`config.mk`:
```
export PLATFORM = ihp-sg13g2
export DESIGN_NAME = fetch_unit
export DESIGN_NICKNAME = d
export VERILOG_FILES = /design/src/rtl/fetch_unit_pkg.sv /design/src/rtl/fetch_fifo.sv /design/src/rtl/fetch_unit.sv
export SDC_FILE = /design/constraint.sdc
export NUM_CORES = 1
export LEC_CHECK = 0
export BUFFER_PORTS_ARGS = -buffer_cell sg13g2_buf_1
export CORE_MARGIN = 20
export CORE_UTILIZATION = 48
export CTS_BUF_LIST = sg13g2_buf_8
export DETAILED_ROUTE_END_ITERATION = 10
export GPL_TIMING_DRIVEN = 1
export PLACE_DENSITY = 0.74
export SLEW_MARGIN = 20
export SYNTH_ARGS = -nofsm -noshare
export SYNTH_HDL_FRONTEND = slang
export SYNTH_SLANG_ARGS = --single-unit
```
`constraint.sdc`:
```
create_clock -name clk -period 1.7 [get_ports clk]
set_clock_uncertainty 0.15 [all_clocks]
set_input_delay 0.34 -clock clk [delete_from_list [all_inputs] [get_ports clk]]
set_output_delay 0.34 -clock clk [all_outputs]
set_load 0.1 [all_outputs]
```
`src/rtl/fetch_unit_pkg.sv`:
```
// Shared state encodings, widths and the buffered-instruction record for the fetch stage.
package fetch_unit_pkg;

    localparam int          ILEN    = 32;
    localparam logic [31:0] PC_STEP = 32'd4;

    typedef enum logic [1:0] {
        S_REQ   = 2'd0,
        S_WAIT  = 2'd1,
        S_FLUSH = 2'd2,
        S_HALT  = 2'd3
    } state_t;

    typedef struct packed {
        logic [ILEN-1:0] pc;
        logic [ILEN-1:0] inst;
    } fetch_entry_t;

    function automatic logic pc_aligned(input logic [ILEN-1:0] pc);
        return pc[1:0] == 2'b00;
    endfunction

endpackage

```
`src/rtl/fetch_fifo.sv`:
```
// Generic synchronous FIFO, W bits wide and DEPTH (power of two) entries deep.
// Latency: a pushed word is visible at the head the cycle after the push.
// Backpressure: pushes while full are dropped unless a pop frees a slot that cycle; flush beats push.
module fetch_fifo #(
    parameter  int W     = 64,
    parameter  int DEPTH = 2,
    localparam int AW    = $clog2(DEPTH),
    localparam int CW    = AW + 1
) (
    input  logic          clk,
    input  logic          rst,
    input  logic          i_push,
    input  logic          i_pop,
    input  logic          i_flush,
    input  logic [W-1:0]  i_dat,
    output logic [W-1:0]  o_dat,
    output logic          o_full,
    output logic          o_empty,
    output logic [CW-1:0] o_count
);

    logic [W-1:0]  r_mem [DEPTH];
    logic [AW-1:0] r_rd;
    logic [AW-1:0] r_wr;
    logic [CW-1:0] r_cnt;
    logic          w_do_push;
    logic          w_do_pop;

    assign o_full    = (r_cnt == CW'(DEPTH));
    assign o_empty   = (r_cnt == '0);
    assign o_count   = r_cnt;
    assign o_dat     = r_mem[r_rd];
    assign w_do_pop  = i_pop && !o_empty;
    assign w_do_push = i_push && (!o_full || w_do_pop);

    always_ff @(posedge clk) begin
        if (rst || i_flush) begin
            r_rd  <= '0;
            r_wr  <= '0;
            r_cnt <= '0;
        end else begin
            if (w_do_push) r_wr <= r_wr + AW'(1);
            if (w_do_pop)  r_rd <= r_rd + AW'(1);
            r_cnt <= r_cnt + CW'(w_do_push) - CW'(w_do_pop);
        end
    end

    // Storage needs no reset: occupancy alone decides what is valid.
    always_ff @(posedge clk) begin
        if (w_do_push && !i_flush) r_mem[r_wr] <= i_dat;
    end

endmodule

```
`src/rtl/fetch_unit.sv`:
```
// Instruction fetch: owns the PC, keeps one imem read in flight, buffers {pc,inst} for decode.
// Latency: request on the first cycle out of reset; a response in cycle N is at the decode port in N+1.
// Backpressure: stops issuing while the buffer has no free slot; redirects squash buffer and in-flight read.
module fetch_unit
    import fetch_unit_pkg::*;
#(
    parameter logic [31:0] RESET_PC   = 32'h0000_0000,
    parameter int          FIFO_DEPTH = 2
) (
    input  logic        clk,
    input  logic        rst,
    output logic        imem_req_valid,
    input  logic        imem_req_ready,
    output logic [31:0] imem_req_addr,
    input  logic        imem_rsp_valid,
    input  logic [31:0] imem_rsp_data,
    output logic        inst_valid,
    input  logic        inst_ready,
    output logic [31:0] inst,
    output logic [31:0] inst_pc,
    input  logic        redirect_valid,
    input  logic [31:0] redirect_pc,
    output logic        misaligned_fault
);

    localparam int CW = $clog2(FIFO_DEPTH) + 1;

    state_t        r_state;
    state_t        w_next;
    state_t        w_rst_state;
    logic [31:0]   r_pc;
    logic [31:0]   r_req_pc;
    logic          r_fault;
    logic          r_halt_pend;
    logic          w_redir;
    logic          w_misal;
    logic          w_redir_ok;
    logic          w_room;
    logic          w_req_vld;
    logic          w_req_fire;
    logic          w_push;
    logic          w_pop;
    logic          w_full;
    logic          w_empty;
    logic [CW-1:0] w_count;
    fetch_entry_t  w_head;
    fetch_entry_t  w_tail;

    // Once halted (or heading there behind a wrong-path response) redirects are ignored.
    assign w_redir    = redirect_valid && (r_state != S_HALT) && !r_halt_pend;
    assign w_misal    = w_redir && !pc_aligned(redirect_pc);
    assign w_redir_ok = w_redir && !w_misal;
    assign w_room     = (w_count < CW'(FIFO_DEPTH));
    assign w_req_fire = w_req_vld && imem_req_ready;
    assign w_push     = (r_state == S_WAIT) && imem_rsp_valid && !w_redir && !rst;
    assign w_pop      = inst_valid && inst_ready;
    assign w_tail     = '{pc: r_req_pc, inst: imem_rsp_data};

    fetch_fifo #(
        .W     (2 * ILEN),
        .DEPTH (FIFO_DEPTH)
    ) u_fifo (
        .clk     (clk),
        .rst     (rst),
        .i_push  (w_push),
        .i_pop   (w_pop),
        .i_flush (w_redir),
        .i_dat   (w_tail),
        .o_dat   (w_head),
        .o_full  (w_full),
        .o_empty (w_empty),
        .o_count (w_count)
    );

    // A read still in flight at reset must be swallowed, so reset may land in S_FLUSH.
    assign w_rst_state = ((r_state == S_WAIT || r_state == S_FLUSH) && !imem_rsp_valid) ? S_FLUSH : S_REQ;

    always_ff @(posedge clk) begin
        if (rst) r_state <= w_rst_state;
        else     r_state <= w_next;
    end

    always_comb begin
        w_next = r_state;
        unique case (r_state)
            S_REQ: begin
                if (w_misal)         w_next = S_HALT;
                else if (w_req_fire) w_next = S_WAIT;
            end
            S_WAIT: begin
                if (w_redir)             w_next = imem_rsp_valid ? (w_misal ? S_HALT : S_REQ) : S_FLUSH;
                else if (imem_rsp_valid) w_next = S_REQ;
            end
            S_FLUSH: begin
                if (imem_rsp_valid) w_next = (r_halt_pend || w_misal) ? S_HALT : S_REQ;
            end
            S_HALT: w_next = S_HALT;
        endcase
    end

    always_comb begin
        w_req_vld        = (r_state == S_REQ) && w_room && !rst && !w_redir;
        imem_req_valid   = w_req_vld;
        imem_req_addr    = r_pc;
        inst_valid       = !w_empty;
        inst             = w_empty ? '0 : w_head.inst;
        inst_pc          = w_empty ? '0 : w_head.pc;
        misaligned_fault = r_fault;
    end

    always_ff @(posedge clk) begin
        if (rst) begin
            r_pc        <= RESET_PC;
            r_req_pc    <= '0;
            r_fault     <= 1'b0;
            r_halt_pend <= 1'b0;
        end else if (w_misal) begin
            r_fault     <= 1'b1;
            r_halt_pend <= (r_state != S_REQ) && !imem_rsp_valid;
        end else if (w_redir_ok) begin
            r_pc <= redirect_pc;
        end else if (w_req_fire) begin
            r_req_pc <= r_pc;
            r_pc     <= r_pc + PC_STEP;
        end
    end

    // The issue rule reserves a slot for every outstanding read.
    always_ff @(posedge clk) begin
        if (!rst) assert (!(w_push && w_full && !w_pop));
    end

endmodule

```
==> flow_summary.yaml, run 1 <==
outcome:
  outcome: "complete, but fails checks"
  violations: "max-fanout violations"
critical_path:
  critical_path_class: "reg -> out"
  crit_family: "buffers and inverters"
  r2r_end: "r_req_pc[11]$_SDFFE_PP0P_"
  crit_buf_inv: 4
  crit_path_start_kind: "flip-flop"
  timing.critical_path.slowest_stage_cell: "dfrbpq_2"
  arrival_ns: 1.13
  r2r_cells: 8
  crit_path_end_kind: "output pin"
  reg2reg_from: "u_fifo.o_count[1]$_SDFF_PP0_"
  path_max_fanout: 7
  path_cells: "buf_8, buf_4, buf_2, nand2b_1, a21oi_2, buf_8"
  rrSetupSlack_ns: 0.17
  cp_slowest_stage_delay_ns: 0.20
  crit_top_cell: "buf_8"
  critPathRequiredTime_ns: 1.21
clock_tree:
  clockBufferDepth: 3
  cts_tree: "done"
  clock_sinks: 193
  clk_pin_slew_ns: 0.03
  cts_made_buffers: 49
  clock-root-buffer: "buf_8"
  postCtsHoldBufs: 0
  insertion_delay_ns: 0.31
  h-tree-depth: 5
layout:
  fin_cells: 1374
  nets: 1442
  antennaDiodeCount: 0
  syn_to_final_growth_pct: 28.4
  layout-drive-gt1-share_pct: 18.7
  fin_util_pct: 63.0
timing:
  tightest_slew_ns: 0.459
  setup_viol: 0
  holdWs_ns: 0.0520
  finalSetupTns_ns: 0
  maxSlewViolCount: 0
  slew_headroom_pct: 81.7
  hold_violations: 0
  period_minus_slack_ns: 1.62
  drv_fanout: 1
  fin_crit_sh_pct: 95.1
  rsz0062_at_grt: "true"
  fmax_mhz: 619
global_routing:
  grtUsageTotal_pct: 8.34
  grt_pass1_wl_microns: 53100
  grt_max_degree: 17
  grt_pass1_vias: 7997
  grt_overflow: 0
  antenna_found_initial: 0
detailed_routing:
  wl_metal2_microns: 17500
  drt-wirelength-per-cell_microns: 24.8
  ant_nets: 0
  wl_metal4_microns: 686
  metal3_length_microns: 15800
  vias: 7380
  routed_wl_microns: 34100
  drt-initial-drc-count: 261
  dr.pass1.iters: 4
  via_per_inst: 5.37
  drc_errors: 0
floorplanning:
  start_util_pct: 49.1
  die_x_microns: 233
  die_area_sq_um: 54400
  io_pins: 169
  die_h_microns: 233
  n_tap_cell: 0
  coreArea_sq_um: 36500
  fp-row-count: 50
synth:
  synth.top_cell.area_share_pct: 52.8
  yosysSeqAreaShare_pct: 52.8
  ys_types: 37
  synth_commonest_cells: "dfrbpq_1 (193), nand2_1 (138), mux2_1 (132), a21oi_1 (119), nand2b_1 (67)"
  avgSynthCellArea_sq_um: 19.6
  ys_warn_count: 1
  synth_top_cell_by_area: "dfrbpq_1"
  synth_most_common_cell: "dfrbpq_1"
  synthTopCellsByArea: "dfrbpq_1 (53%), mux2_1 (13%), a21oi_1 (6.0%), nand2_1 (5.6%), buf_16 (4.1%)"
  syn_area_sq_um: 17900
  ys_seq_elements: 193
  syn-instance-count: 914
  synthFlopType: "dfrbpq_1"
placed_design:
  hpwl_microns: 27200
  gp_congestion: 0.557
  place_inst: 1319
  io_buffers: 164
pwr:
  leakagePower_uw: 1.00
  p_per_area_nw_per_um2: 510
  irDropWorstVdd_uv: 6480
  fin_total_pwr_uw: 11700
min_path:
  min_to: "imem_req_addr[21]$_SDFFE_PP0P_"
  holdPathStages: 3
  hold_start: "redirect_pc[21]"
  hp-class: "in -> reg"
job:
  max_cap_violations: 0
-- power breakdown --
part / switching (uW) / internal (uW)
logic: 755 / 532
registers: 206 / 6850
clock network: 1270 / 2120
-- state kept, by name, summed over array words and instances, names as in the netlist, named ones only --
register          count
r_state               2
u_fifo.r_mem        124
u_fifo.r_rd           1
misaligned_fault      1
imem_req_addr        30
r_halt_pend           1
r_req_pc             30
u_fifo.r_wr           1
u_fifo.o_count        2
-- logic make-up after synthesis --
family                    Yosys count  synth area share (%)
and+or+nand+nor                   332                  16.4
AOI/OAI and AO/OA                 158                  8.37
other                               2                0.0811
buffers and inverters              87                  8.13
xor gates and xnor gates           10                 0.811
muxes                             132                  13.4
DFF                               193                  52.8
-- cell usage in the layout, fill, tap and decap left out, drive strengths merged --
| master | n |
|---|---|
| nor3 | 7 |
| a221oi | 4 |
| and2 | 17 |
| nand3 | 18 |
| nand4 | 18 |
| and4 | 8 |
| nand2b | 67 |
| a22oi | 10 |
| a21o | 4 |
| inv | 13 |
| nor4 | 8 |
| a21oi | 121 |
| xnor2 | 3 |
| nor2 | 19 |
| tielo | 4 |
| and3 | 13 |
| dfrbpq | 193 |
| nor2b | 7 |
| or2 | 2 |
| buf | 339 |
| tiehi | 193 |
| nand2 | 138 |
| xor2 | 7 |
| nand3b | 4 |
| o21ai | 19 |
| mux2 | 132 |
| or3 | 6 |
-- what timing repair did --
item,CTS,global route
setup buffers,0,2
hold endpoints to repair,0,0
gates cloned,0,0
endpoints found under the setup margin,53,50
pin swaps,0,8
resized for setup,23,41
-- worst max-delay path by stage --
stage | end | slack [ns] | depth (start not counted)
finish | inst[18] | 0.08 | 6
global route | inst[18] | -0.02 | 6
CTS | inst[15] | -0.003 | 6
detailed placement | r_req_pc[11]$_SDFFE_PP0P_ | 0.06 | 8
global placement | u_fifo.r_mem[0][41]$_DFFE_PP_ | 0.09 | 8
floorplan | inst[16] | -0.04 | 5
-- through the flow --
step	setup slack [ns]	cell area, sq um
after global placement	0.0890	21500
final	0.0841	23000
after floorplan	-0.0444	19500
after CTS	-0.00262	22800
after global routing	-0.0215	23000
after detailed placement	0.0601	21500
-- cell type report --
class                           count  area (sq um)
Clock inverter                      4          21.8
Fill cell                        1837         13500
Clock buffer                       49          1160
Timing Repair Buffer              290          3550
Tie cell                          197          1430
Inverter                            9          49.0
Multi-Input combinational cell    632          7310
Sequential cell                   193          9480
-- worst register-to-register path, stage delays in order (launching register included) --
cell	delay, ns
dfrbpq_2	0.19
buf_1	0.11
nor3_2	0.14
and3_2	0.21
buf_2	0.14
buf_2	0.14
buf_1	0.16
nand2_1	0.10
a21oi_1	0.07
-- metal layers --
metal / vias to the layer above / global-route usage [%] / part of all wire (%)
Metal1: 4030 / - / -
Metal2: 3223 / 19.9 / 51
Metal3: 125 / 13.9 / 46
Metal4: 2 / 0.185 / 2.0
Metal5: - / 0 / 0.0088
No activity file was read; power rests on OpenSTA's default activity.
==> run 2: changes to the inputs <==
--- a/config.mk
+++ b/config.mk
@@ -11,7 +11,7 @@
 export CTS_BUF_LIST = sg13g2_buf_8
 export DETAILED_ROUTE_END_ITERATION = 10
 export GPL_TIMING_DRIVEN = 1
-export PLACE_DENSITY = 0.74
+export PLACE_DENSITY = 0.77
 export SLEW_MARGIN = 20
 export SYNTH_ARGS = -nofsm -noshare
 export SYNTH_HDL_FRONTEND = slang
==> constraint.sdc (replaced) <==
create_clock -name clk -period 1.4 [get_ports clk]
set_clock_uncertainty 0.15 [all_clocks]
set_input_delay 0.28 -clock clk [delete_from_list [all_inputs] [get_ports clk]]
set_output_delay 0.28 -clock clk [all_outputs]
set_load 0.1 [all_outputs]
==> flow_summary.yaml, run 2 (synthesized netlist as in run 1, its figures left out) <==
global_routing:
  grt_overflow: 0
  grtUsageTotal_pct: 8.60
  antenna_found_initial: 0
  grt_pass1_vias: 8171
  grt_pass1_wl_microns: 55100
  grt_max_degree: 17
layout:
  design_area_sq_um: 25700
  nets: 1540
  largest_reg_flops: 124
  regMostFlops: "u_fifo.r_mem"
  fin_cells: 1470
  layout_commonest_cell: "tiehi"
  nFillCells: 1549
  syn_to_final_growth_pct: 43.3
  antennaDiodeCount: 0
  layout_common_cells: "tiehi (193), buf_1 (169), dfrbpq_1 (164), buf_8 (160), mux2_1 (132)"
  layout-drive-gt1-share_pct: 27.6
job:
  max_cap_violations: 0
outcome:
  violations: "max-fanout violations, negative setup slack"
  outcome: "complete, but fails checks"
pwr:
  p_per_area_nw_per_um2: 567
  p_clk_share_pct: 28.0
  irDropWorstVdd_uv: 13000
  leakagePower_uw: 0.925
  internal_power_uw: 11800
  p_sw_share_pct: 19.0
  power.switching_uw: 2770
  power_frac_comb_pct: 13.2
  pwr-share-seq_pct: 58.8
detailed_routing:
  ant_nets: 0
  dr.pass1.iters: 5
  wl_metal4_microns: 804
  vias: 7835
  drt-wirelength-per-cell_microns: 25.3
  via_per_inst: 5.33
  metal3_length_microns: 16100
  routed_wl_microns: 37100
  drc_errors: 0
  drt-initial-drc-count: 374
  wl_metal2_microns: 20300
min_path:
  hp-class: "in -> reg"
  holdPathStages: 2
placed_design:
  gp_congestion: 0.550
  io_buffers: 164
  place_inst: 1368
  placed_cell_area_sq_um: 22400
  hpwl_microns: 28100
floorplanning:
  io_pins: 169
  die_x_microns: 233
  n_tap_cell: 0
  die_area_sq_um: 54400
  die_h_microns: 233
  fp-row-count: 50
  coreArea_sq_um: 36500
  start_util_pct: 49.1
critical_path:
  crit_path_end_kind: "output pin"
  arrival_ns: 1.12
  path_max_fanout: 6
  critPathRequiredTime_ns: 0.97
  critical_path_class: "reg -> out"
  crit_path_start_kind: "flip-flop"
  r2r_cells: 7
timing:
  drv_fanout: 1
  setup_ws_ns: -0.147
  period_minus_slack_ns: 1.55
  maxSlewViolCount: 0
  setup_viol: 117
  fin_crit_sh_pct: 111
  rsz0062_at_grt: "true"
  hold_violations: 0
  holdWs_ns: 0.0287
  tightest_slew_ns: 0.288
  fmax_mhz: 646
  finalSetupTns_ns: -6.02
  slew_headroom_pct: 88.5
clock_tree:
  cts_tree: "done"
  clock-root-buffer: "buf_8"
  clock_sinks: 193
  insertion_delay_ns: 0.30
  cts_made_buffers: 49
  h-tree-depth: 5
  clk_pin_slew_ns: 0.03
  clockBufferDepth: 3
## run 2: layout make-up
| type | count | area [sq um] | area share, % |
|---|---|---|---|
| Tie cell | 197 | 1430 | 5.57 |
| Multi-Input combinational cell | 632 | 7520 | 29.3 |
| Timing Repair Buffer | 388 | 5990 | 23.3 |
| Sequential cell | 193 | 9510 | 37.1 |
| Inverter | 9 | 50.8 | 0.198 |
| Clock inverter | 2 | 10.9 | 0.0424 |
| Clock buffer | 49 | 1160 | 4.50 |
## run 2: layer usage
| metal | GRT usage [%] | up-vias | part of all wire, % |
|---|---|---|---|
| Metal1 | - | 4248 | - |
| Metal2 | 21.2 | 3438 | 55 |
| Metal3 | 14.0 | 147 | 43 |
| Metal4 | 0 | 2 | 2.2 |
| Metal5 | 0 | - | 0.0027 |
## run 2: power groups by stage
stage / Clock, uW / Combinational, uW / Sequential, uW
2_1_floorplan: 0 / 1120 / 8730
3_3_place_gp: 0 / 1610 / 8600
3_5_place_dp: 0 / 1650 / 8620
4_1_cts: 4130 / 1750 / 8550
5_1_grt: 4360 / 2070 / 8600
6_report: 4080 / 1920 / 8570
## run 2: through the flow
stage | util, % | setup slack [ns] | total power [uW]
after floorplan | - | -0.284 | 9850
after global placement | 61.4 | -0.0559 | 10200
after detailed placement | 61.4 | -0.109 | 10300
after CTS | 66.6 | -0.143 | 14400
after global routing | 70.4 | -0.217 | 15000
final | 70.4 | -0.147 | 14600
## run 2: critical path, cell delays in order (launching register included)
cell,delay (ns)
dfrbpq_2,0.21
buf_8,0.10
buf_2,0.08
buf_8,0.08
nand2b_1,0.10
a21oi_2,0.11
buf_8,0.13
## run 2: repair_timing
action / in CTS / in global routing
pin swaps: 52 / 55
setup endpoints to repair: 76 / 208
hold buffers: 4 / 6
cloned: 0 / 0
resized for setup: 95 / 114
setup buffers: 8 / 33
hold endpoints to repair: 4 / 7
## run 2: final timing paths
check                                        end  slack, ns                           from
hold / removal     u_fifo.r_mem[1][19]$_DFFE_PP_       0.03              imem_rsp_data[19]
hold reg to reg    misaligned_fault$_SDFFE_PP0P_       0.15  misaligned_fault$_SDFFE_PP0P_
setup / recovery                        inst[14]      -0.15                      flip-flop
setup reg to reg  imem_req_addr[17]$_SDFFE_PP0P_      -0.05   u_fifo.o_count[1]$_SDFF_PP0_
==> run 3: changes to the inputs <==
--- a/config.mk
+++ b/config.mk
@@ -9,10 +9,12 @@
 export CORE_MARGIN = 20
 export CORE_UTILIZATION = 48
 export CTS_BUF_LIST = sg13g2_buf_8
+export CTS_CLUSTER_SIZE = 6
 export DETAILED_ROUTE_END_ITERATION = 10
 export GPL_TIMING_DRIVEN = 1
 export PLACE_DENSITY = 0.77
 export SLEW_MARGIN = 20
 export SYNTH_ARGS = -nofsm -noshare
 export SYNTH_HDL_FRONTEND = slang
+export SYNTH_HIERARCHICAL = 1
 export SYNTH_SLANG_ARGS = --single-unit
==> flow_summary.yaml, run 3 <==
detailed_routing:
  drc_errors: 0
  routed_wl_microns: 35800
  ant_nets: 0
  drt-initial-drc-count: 278
  vias: 7390
  drt-wirelength-per-cell_microns: 25.5
  via_per_inst: 5.26
  dr.pass1.iters: 4
placed_design:
  gp_congestion: 0.569
  hpwl_microns: 27100
  io_buffers: 166
  placed_cell_area_sq_um: 22400
critical_path:
  reg2reg_from: "r_state[1]$_DFFE_PP_"
  path_max_fanout: 2
  r2r_cells: 10
  arrival_ns: 1.21
  crit_path_end_kind: "output pin"
  critical_path_class: "reg -> out"
  r2r_end: "r_state[1]$_DFFE_PP_"
  startpoint: "r_state[1]$_DFFE_PP_"
  critPathRequiredTime_ns: 0.97
  crit_path_start_kind: "flip-flop"
  rrSetupSlack_ns: -0.23
synth:
  avgSynthCellArea_sq_um: 21.2
  syn_area_sq_um: 18100
  syn-instance-count: 853
  ys_warn_count: 4
pwr:
  power_frac_comb_pct: 14.3
  irDropWorstVdd_uv: 8820
  power.switching_uw: 2680
  p_per_area_nw_per_um2: 575
  pwr-share-seq_pct: 57.6
  fin_total_pwr_uw: 14700
  p_sw_share_pct: 18.3
  internal_power_uw: 12000
  leakagePower_uw: 0.929
  p_clk_share_pct: 28.1
floorplanning:
  die_area_sq_um: 54800
  io_pins: 169
  die_x_microns: 234
  fp-row-count: 50
  die_h_microns: 234
  start_util_pct: 49.4
  coreArea_sq_um: 36600
  n_tap_cell: 0
min_path:
  min_to: "u_fifo/r_mem[0][8]$_DFFE_PP_"
  hold_start: "imem_rsp_data[8]"
  hp-class: "in -> reg"
  holdPathStages: 2
global_routing:
  grt_max_degree: 17
  metal2_usage_pct: 21.5
  top_usage_layer: "Metal2"
  metal3_usage_pct: 13.7
  grt_overflow: 0
  metal4_usage_pct: 0.00799
  grt_pass1_wl_microns: 55100
  grt_pass1_vias: 7993
  antenna_found_initial: 0
  grtUsageTotal_pct: 8.58
timing:
  drv_fanout: 1
  maxSlewViolCount: 0
  rsz0062_at_grt: "true"
  fin_crit_sh_pct: 117
  setup_viol: 255
  hold_violations: 0
  setup_ws_ns: -0.237
  slew_headroom_pct: 91.0
  tightest_slew_ns: 0.227
  period_minus_slack_ns: 1.64
  fmax_mhz: 611
outcome:
  outcome: "complete, but fails checks"
  violations: "max-fanout violations, negative setup slack"
layout:
  layout-drive-gt1-share_pct: 27.1
  layout_common_cells: "mux2_1 (199), tiehi (197), dfrbpq_1 (166), buf_1 (160), buf_8 (152)"
  design_area_sq_um: 25500
  nets: 1470
  syn_to_final_growth_pct: 41.2
  antennaDiodeCount: 0
  largest_reg_flops: 128
  layout_commonest_cell: "mux2_1"
  regMostFlops: "u_fifo/r_mem"
clock_tree:
  clk_pin_slew_ns: 0.03
  cts_tree: "done"
  clockBufferDepth: 3
  cts_made_buffers: 49
  clock_sinks: 197
  insertion_delay_ns: 0.31
  clock-root-buffer: "buf_8"
  h-tree-depth: 5
job:
  max_cap_violations: 0
==> run 3: how the worst max path moves through the flow <==
| stage | end | slack (ns) |
|---|---|---|
| final | imem_req_valid | -0.24 |
| after global routing | imem_req_valid | -0.30 |
| after CTS | imem_req_valid | -0.25 |
| after detailed placement | imem_req_addr[26]$_SDFFE_PP0P_ | -0.32 |
| after global placement | imem_req_addr[7]$_SDFFE_PP0P_ | -0.27 |
| after floorplan | inst[25] | -0.31 |
==> run 3: metal layers <==
metal / routed length, microns / vias to the layer above
Metal1: - / 4027
Metal2: 19300 / 3261
Metal3: 15800 / 102
Metal4: 615 / 0
Metal5: 0 / -
==> run 3: repair_timing <==
action / CTS / global route
endpoints found under the setup margin: 248 / 262
hold buffers: 10 / 3
pin swaps: 17 / 25
endpoints found under the hold margin: 10 / 3
gates resized for setup: 132 / 45
setup buffers: 31 / 15
==> run 3: layout make-up <==
class	count	area, sq um
flip-flops and latches	197	9710
fillers	1598	11000
multi-input cells	577	7580
clock inverters	6	32.7
inverters	8	56.2
clock buffers	49	1160
repair buffers	364	5530
tie cells	203	1470
==> run 3: through the flow <==
stage,utilization [%],std cells,setup slack (ns),hold slack [ns],TNS (ns)
finish,69.8,1404,-0.237,0.0316,-28.31
global route,69.8,1404,-0.303,0.00406,-49.21
CTS,68.4,1388,-0.250,0.000548,-23.33
detailed placement,61.4,1293,-0.319,0.151,-43.41
global placement,61.4,1293,-0.267,0.138,-38.48
floorplan,-,1053,-0.309,0.138,-26.63
==> run 3: critical path, stage by stage (launching register included) <==
cell	delay, ns
dfrbpq_2	0.19
buf_8	0.07
nor4_2	0.19
buf_2	0.14
buf_2	0.08
and2_2	0.14
buf_16	0.10
==> run 3: power groups by stage <==
stage / Sequential (uW) / Clock, uW / Combinational [uW]
2_1_floorplan: 8680 / 0 / 1220
3_3_place_gp: 8490 / 0 / 1730
3_5_place_dp: 8510 / 0 / 1760
4_1_cts: 8450 / 4190 / 1960
5_1_grt: 8480 / 4430 / 2240
6_report: 8450 / 4130 / 2100
